**src/rtl/mips_loader_pkg.sv**
```systemverilog
// Shared definitions for the MIPS boot-time memory loader.
// Optional feature macro: MIPS_LOADER_CHECKSUM_EN adds the per-block checksum state.
package mips_loader_pkg;

  typedef enum logic [3:0] {
    ST_IDLE,
    ST_ADDR_HI,
    ST_ADDR_LO,
    ST_CNT_HI,
    ST_CNT_LO,
    ST_DATA,
`ifdef MIPS_LOADER_CHECKSUM_EN
    ST_CHK,
`endif
    ST_RUN,
    ST_ERR
  } state_e;

  localparam logic [7:0] CMD_IM = 8'h49;
  localparam logic [7:0] CMD_DM = 8'h44;
  localparam logic [7:0] CMD_GO = 8'h47;

  localparam int WORD_BYTES = 4;

endpackage

```
**src/rtl/mips_loader_word_packer.sv**
```systemverilog
// Assembles four stream bytes, most significant first, into a 32-bit word.
// word_done/word are combinational so the top can register the write on the
// same edge that accepts the last byte.
module mips_loader_word_packer
  import mips_loader_pkg::*;
(
  input  logic        clk,
  input  logic        rst_n,
  input  logic        clr_i,
  input  logic        shift_i,
  input  logic [7:0]  data_i,
  output logic        word_done,
  output logic [31:0] word
);

  localparam logic [1:0] LAST_IDX = 2'(WORD_BYTES - 1);

  logic [23:0] sr_q, sr_d;
  logic [1:0]  idx_q, idx_d;

  // Shift in a byte per accepted data beat; a new block discards any partial word.
  always_comb begin
    sr_d  = sr_q;
    idx_d = idx_q;
    if (clr_i) begin
      sr_d  = '0;
      idx_d = '0;
    end else if (shift_i) begin
      sr_d  = {sr_q[15:0], data_i};
      idx_d = idx_q + 2'd1;
    end
  end

  // Byte shift register and index; index wraps from 3 back to 0 after each word.
  always_ff @(posedge clk or negedge rst_n) begin
    if (!rst_n) begin
      sr_q  <= '0;
      idx_q <= '0;
    end else begin
      sr_q  <= sr_d;
      idx_q <= idx_d;
    end
  end

  assign word_done = shift_i && !clr_i && (idx_q == LAST_IDX);
  assign word      = {sr_q, data_i};

endmodule

```
**src/rtl/mips_mem_loader.sv**
```systemverilog
// Boot loader: parses I/D/G command blocks from a byte stream, writes
// big-endian words into instruction or data memory, then releases the core.
// Optional feature macro: MIPS_LOADER_CHECKSUM_EN (trailing checksum byte per block).
module mips_mem_loader
  import mips_loader_pkg::*;
#(
  parameter int ADDR_W = 10
) (
  input  logic              clk,
  input  logic              rst_n,
  input  logic              rx_valid,
  input  logic [7:0]        rx_data,
  output logic              rx_ready,
  output logic              im_we,
  output logic              dm_we,
  output logic [ADDR_W-1:0] mem_addr,
  output logic [31:0]       mem_wdata,
  output logic              cpu_run,
  output logic              busy,
  output logic              error
);

  // Words the memory holds; a block may end exactly at this boundary.
  localparam logic [16:0] WORD_CAP = 17'(2 ** (ADDR_W - 2));

`ifdef MIPS_LOADER_CHECKSUM_EN
  localparam state_e ST_BLOCK_END = ST_CHK;
`else
  localparam state_e ST_BLOCK_END = ST_IDLE;
`endif

  state_e            state_q, state_d;
  logic [15:0]       addr_q, addr_d;
  logic [15:0]       cnt_q, cnt_d;
  logic              is_im_q, is_im_d;
  logic              rx_ready_q, rx_ready_d;
  logic              im_we_q, im_we_d;
  logic              dm_we_q, dm_we_d;
  logic [ADDR_W-1:0] mem_addr_q, mem_addr_d;
  logic [31:0]       mem_wdata_q, mem_wdata_d;
  logic              cpu_run_q, cpu_run_d;
  logic              error_q, error_d;
`ifdef MIPS_LOADER_CHECKSUM_EN
  logic [7:0]        csum_q, csum_d;
`endif

  logic        accept;
  logic        pk_clr;
  logic        pk_shift;
  logic        word_done;
  logic [31:0] word;
  logic [15:0] cnt_full;
  logic [16:0] block_end;

  assign accept    = rx_valid && rx_ready_q;
  assign cnt_full  = {cnt_q[15:8], rx_data};
  // 17-bit sum so a block running past the top of memory cannot wrap into range.
  assign block_end = {1'b0, addr_q} + {1'b0, cnt_full};

  mips_loader_word_packer u_packer (
    .clk       (clk),
    .rst_n     (rst_n),
    .clr_i     (pk_clr),
    .shift_i   (pk_shift),
    .data_i    (rx_data),
    .word_done (word_done),
    .word      (word)
  );

  // Command parser: next state, block bookkeeping and registered write port.
  always_comb begin
    state_d     = state_q;
    addr_d      = addr_q;
    cnt_d       = cnt_q;
    is_im_d     = is_im_q;
    im_we_d     = 1'b0;
    dm_we_d     = 1'b0;
    mem_addr_d  = mem_addr_q;
    mem_wdata_d = mem_wdata_q;
    cpu_run_d   = cpu_run_q;
    pk_clr      = 1'b0;
    pk_shift    = 1'b0;
`ifdef MIPS_LOADER_CHECKSUM_EN
    csum_d      = csum_q;
`endif
    case (state_q)
      ST_IDLE: begin
        if (accept) begin
          pk_clr = 1'b1;
`ifdef MIPS_LOADER_CHECKSUM_EN
          csum_d = 8'h00;
`endif
          case (rx_data)
            CMD_IM: begin
              is_im_d = 1'b1;
              state_d = ST_ADDR_HI;
            end
            CMD_DM: begin
              is_im_d = 1'b0;
              state_d = ST_ADDR_HI;
            end
            CMD_GO: begin
              cpu_run_d = 1'b1;
              state_d   = ST_RUN;
            end
            default: state_d = ST_ERR;
          endcase
        end
      end
      ST_ADDR_HI: begin
        if (accept) begin
          addr_d[15:8] = rx_data;
          state_d      = ST_ADDR_LO;
        end
      end
      ST_ADDR_LO: begin
        if (accept) begin
          addr_d[7:0] = rx_data;
          state_d     = ST_CNT_HI;
        end
      end
      ST_CNT_HI: begin
        if (accept) begin
          cnt_d[15:8] = rx_data;
          state_d     = ST_CNT_LO;
        end
      end
      ST_CNT_LO: begin
        if (accept) begin
          cnt_d = cnt_full;
          if (cnt_full == 16'd0) begin
            state_d = ST_BLOCK_END;
          end else if (block_end > WORD_CAP) begin
            state_d = ST_ERR;
          end else begin
            state_d = ST_DATA;
          end
        end
      end
      ST_DATA: begin
        pk_shift = accept;
        if (word_done) begin
          im_we_d     = is_im_q;
          dm_we_d     = !is_im_q;
          mem_addr_d  = {addr_q[ADDR_W-3:0], 2'b00};
          mem_wdata_d = word;
          addr_d      = addr_q + 16'd1;
          cnt_d       = cnt_q - 16'd1;
          if (cnt_q == 16'd1) begin
            state_d = ST_BLOCK_END;
          end
        end
      end
`ifdef MIPS_LOADER_CHECKSUM_EN
      ST_CHK: begin
        if (accept) begin
          state_d = (rx_data == csum_q) ? ST_IDLE : ST_ERR;
        end
      end
`endif
      ST_RUN: begin
        state_d = ST_RUN;
      end
      ST_ERR: begin
        cpu_run_d = 1'b0;
      end
      default: state_d = ST_IDLE;
    endcase
`ifdef MIPS_LOADER_CHECKSUM_EN
    // Everything between the command and the checksum byte itself is summed.
    if (accept && (state_q inside {ST_ADDR_HI, ST_ADDR_LO, ST_CNT_HI, ST_CNT_LO, ST_DATA})) begin
      csum_d = csum_q + rx_data;
    end
`endif
    rx_ready_d = !(state_d inside {ST_RUN, ST_ERR});
    error_d    = (state_d == ST_ERR);
  end

  // State and output registers; reset abandons any block in progress.
  always_ff @(posedge clk or negedge rst_n) begin
    if (!rst_n) begin
      state_q     <= ST_IDLE;
      addr_q      <= '0;
      cnt_q       <= '0;
      is_im_q     <= 1'b0;
      rx_ready_q  <= 1'b0;
      im_we_q     <= 1'b0;
      dm_we_q     <= 1'b0;
      mem_addr_q  <= '0;
      mem_wdata_q <= '0;
      cpu_run_q   <= 1'b0;
      error_q     <= 1'b0;
`ifdef MIPS_LOADER_CHECKSUM_EN
      csum_q      <= '0;
`endif
    end else begin
      state_q     <= state_d;
      addr_q      <= addr_d;
      cnt_q       <= cnt_d;
      is_im_q     <= is_im_d;
      rx_ready_q  <= rx_ready_d;
      im_we_q     <= im_we_d;
      dm_we_q     <= dm_we_d;
      mem_addr_q  <= mem_addr_d;
      mem_wdata_q <= mem_wdata_d;
      cpu_run_q   <= cpu_run_d;
      error_q     <= error_d;
`ifdef MIPS_LOADER_CHECKSUM_EN
      csum_q      <= csum_d;
`endif
    end
  end

  assign rx_ready  = rx_ready_q;
  assign im_we     = im_we_q;
  assign dm_we     = dm_we_q;
  assign mem_addr  = mem_addr_q;
  assign mem_wdata = mem_wdata_q;
  assign cpu_run   = cpu_run_q;
  assign error     = error_q;
  assign busy      = !(state_q inside {ST_IDLE, ST_RUN, ST_ERR});

endmodule

```
**config.mk**
```make
export PLATFORM = ihp-sg13g2
export DESIGN_NAME = mips_mem_loader
export DESIGN_NICKNAME = d
export VERILOG_FILES = /design/src/rtl/mips_loader_pkg.sv /design/src/rtl/mips_loader_word_packer.sv /design/src/rtl/mips_mem_loader.sv
export SDC_FILE = /design/constraint.sdc
export NUM_CORES = 1
export LEC_CHECK = 0
export BUFFER_PORTS_ARGS = -buffer_cell sg13g2_buf_2
export CORE_MARGIN = 20
export CORE_UTILIZATION = 29
export CTS_CLUSTER_SIZE = 5
export DETAILED_ROUTE_END_ITERATION = 16
export MAX_ROUTING_LAYER = Metal4
export SLEW_MARGIN = 10
export SYNTH_ARGS = -nofsm -noshare
export SYNTH_HDL_FRONTEND = slang
export SYNTH_SLANG_ARGS = --single-unit
```
**constraint.sdc**
```tcl
create_clock -name clk -period 1.9 [get_ports clk]
set_clock_uncertainty 0.15 [all_clocks]
set_input_delay 0.38 -clock clk [delete_from_list [all_inputs] [get_ports clk]]
set_output_delay 0.38 -clock clk [all_outputs]
set_load 0.05 [all_outputs]
```
==> metrics.md <==
| Metric | Value |
|---|---|
| Final hold violation count | 0 |
| Yosys cell types | 36 |
| DR pass1 iterations | 5 |
| CP delay by family, top | simple AND/OR/NAND/NOR gates |
| Initial Utilization | 0.295 |
| Power density cells | 381 nW/um2 |
| WL Metal4 | 734 um |
| Total Neg Setup Slack | 0 ns |
| Final HPWL DP | 19.8 mm |
| Avg Cell Area, Syn | 15.8 um2 |
| GRT Resource Usage Total | 0.0787 |
| Sw power | 0.000757 W |
| Routed via count | 5,819 |
| Vias/cell | 6.45 |
| Worst Hold Class | flip-flop to flip-flop |
| Clock latency on the worst-skew pair | 0.30 ns |
| Total grt overflow | 0 |
| Fin crit share | 0.953 |
| Mapped Area | 11,600 um2 |
| Max-fanout violation count | 1 |
| Row count | 52 |
| Width of the die | 240 um |
| Crit path DAT | 1.84 ns |
| Synth Register Bits | 107 |
| Crit-path cells | xor2_1 > buf_2 > a21oi_1 > or4_1 > nor4_2 > nand4_1 > nor4_2 > buf_2 > a21o_1 |
| Fmax | 0.552 GHz |
| Commonest non-fill, non-tap cell in the layout | buf_1 |
| Max-slew violation count | 0 |
| Post-Place Cell Area | 12,500 um2 |
| Post-layout min period | 1.81 ns |
| Reg power frac | 0.591 |
| Largest net degree at the start of global routing | 17 |
| Most frequent cells in the layout | buf_1, dfrbpq_1, o21ai_1, buf_2, inv_1 |
| Worst Path Buf+Inv | 2 |
| Combinational power share | 0.032 |
| CTS tree | built |
| Die H | 240 um |
| Critical-path top delay cell | dfrbpq_2 |
| Critical path startpoint category | flip-flop |
| Failing checks | max-fanout violations |
| DR WL/cell | 27.5 um |
| DP Cell Count | 879 |
| Crit Path Max Fanout | 4 |
| RSZ-0062 raised after global routing | yes |
| Synth Instances | 732 |
| CTS sink cnt | 107 |
| Clock share of power | 0.377 |
| Initial antenna violation count | 0 |
| Number of max-cap violations | 0 |
| Switching Fraction | 0.149 |
| Number of global-route vias before repair | 5,945 |
| Num CTS Buffers | 17 |
| Setup CP Type | flip-flop to flip-flop |
| Leak Pwr | 1670 nW |
| Clk slew on worst S/H paths | 0.03 ns |
| Share of layout cells above drive strength 1 | 0.131 |
| Worst VDD drop | 0.0173 V |
| Worst setup EP type | flip-flop |
| # IOs | 59 |
| Design area | 13,400 um2 |
| DRC viols | 0 |
| Final setup viols | 0 |
| Core ar. | 39,200 um2 |
| Deepest clock path buffer count | 2 |
| Max-slew headroom | 0.885 |
| First-pass GRT wire length | 39.0 mm |
| Largest stage delay, worst path | 0.23 ns |
| Worst Path Required | 1.93 ns |
| H-tree depth | 4 |
| Area Overhead vs Synth | 15.7% |
| Post-route non-filler standard cell count | 902 |
| WL Metal2 | 12.4 mm |
| Seq/Total Area, Yosys | 0.453 |
| Root Buffer | buf_8 |
| Routability cong. | 0.603 |
| Port-buffer cells | 56 |
| Well-Tap Cells | 0 |
| Status | finished, violations left |
| Internal | 0.00433 W |
| Antenna Nets Post-Route | 0 |
| Post-CTS Hold Buffers | 0 |
| Die area | 57,500 um2 |
| Wire length on Metal3 | 11.6 mm |
| Wirelength, routed | 24.8 mm |
| YS warnings | 1 |
| Nets@finish | 910 |
| Worst Tran Pin Value | 0.289 ns |
| Drt first-iter violations | 405 |
| Diode count | 0 |
state kept, by name (all words and copies together), names as in the netlist, 2 cells and up:
signal	cells
addr_q	16
cnt_q	16
mem_addr	8
mem_wdata	32
state_q	3
u_packer.idx_q	2
u_packer.sr_q	24
stage by stage:
stage | hold WS (ns) | worst slack [ns] | power, W | util
final | 0.133 | 0.0894 | 0.00509 | 0.342
after global routing | 0.139 | -0.00161 | 0.00522 | 0.342
after detailed placement | 0.133 | -0.129 | 0.00320 | 0.320
after global placement | 0.126 | -0.0975 | 0.00320 | 0.320
after CTS | 0.128 | 0.0157 | 0.00512 | 0.340
after floorplan | 0.0875 | 0.152 | 0.00311 | -
power by group through the flow:
stage	logic, W	clock network, W	registers, W
floorplan	0.0000749	0	0.00304
global placement	0.000160	0	0.00304
detailed placement	0.000162	0	0.00304
CTS	0.000164	0.00195	0.00301
global route	0.000181	0.00203	0.00301
finish	0.000163	0.00192	0.00301
cells in the mapped netlist (all sizes together):
master / number / area, um2
dfrbpq: 107 / 5240
o21ai: 76 / 689
buf: 75 / 807
nor2: 52 / 385
a22oi: 51 / 553
a21oi: 48 / 441
inv: 48 / 261
mux2: 45 / 816
nand2: 45 / 330
nor3: 31 / 296
nand3: 18 / 163
nand2b: 17 / 154
and2: 15 / 138
or2: 13 / 118
a21o: 12 / 152
nor2b: 12 / 109
nor4: 12 / 174
a221oi: 11 / 160
xor2: 10 / 145
nand4: 9 / 98.0
xnor2: 6 / 87.1
and3: 5 / 63.5
nand3b: 5 / 63.5
and4: 3 / 43.5
or3: 3 / 38.1
or4: 2 / 29.0
tielo: 1 / 7.26
per-layer routing:
layer	GRT usage	part of all wire	vias up
Metal1	-	-	2974
Metal2	0.136	0.50	2728
Metal5	-	0	-
Metal3	0.0955	0.47	117
Metal4	0	0.030	0
logic make-up (layout without fill, tap and decap cells):
logic type	Yosys count	after routing	share of synthesized area
buffers and inverters	123	292	0.0924
XOR/XNOR	16	16	0.0201
AO/OA/AOI/OAI	198	198	0.173
flip-flops	107	107	0.453
multiplexers	45	45	0.0706
AND/OR/NAND/NOR	242	242	0.190
other	1	2	0.000628
final cells by class:
class                      count  area [um2]
clock inverter                 5        27.2
clock buffer                  17         749
fill                        2580       25800
sequential                   107        5260
timing repair buffer         222        1810
tie                            2        14.5
inverter                      48         261
multi-input combinational    501        5260
final timing paths:
kind | to | slack, ns | depth (start not counted) | start
max | rx_ready | 0.09 | 9 | addr_q[10]
min | dm_we | 0.13 | 1 | is_im_q
max reg2reg | rx_ready | 0.09 | 9 | addr_q[10]
min reg2reg | dm_we | 0.13 | 1 | is_im_q
max in group asynchronous | mem_wdata[19] | 0.89 | 3 | rst_n
min in group asynchronous | mem_wdata[30] | 0.17 | 1 | rst_n
timing repair:
item / in CTS / in global routing
endpoints found under the setup margin: 0 / 9
endpoints found under the hold margin: 0 / 0
resized for setup: 0 / 14
setup buffers: 0 / 1
No activity file was read; power rests on OpenSTA's default activity.
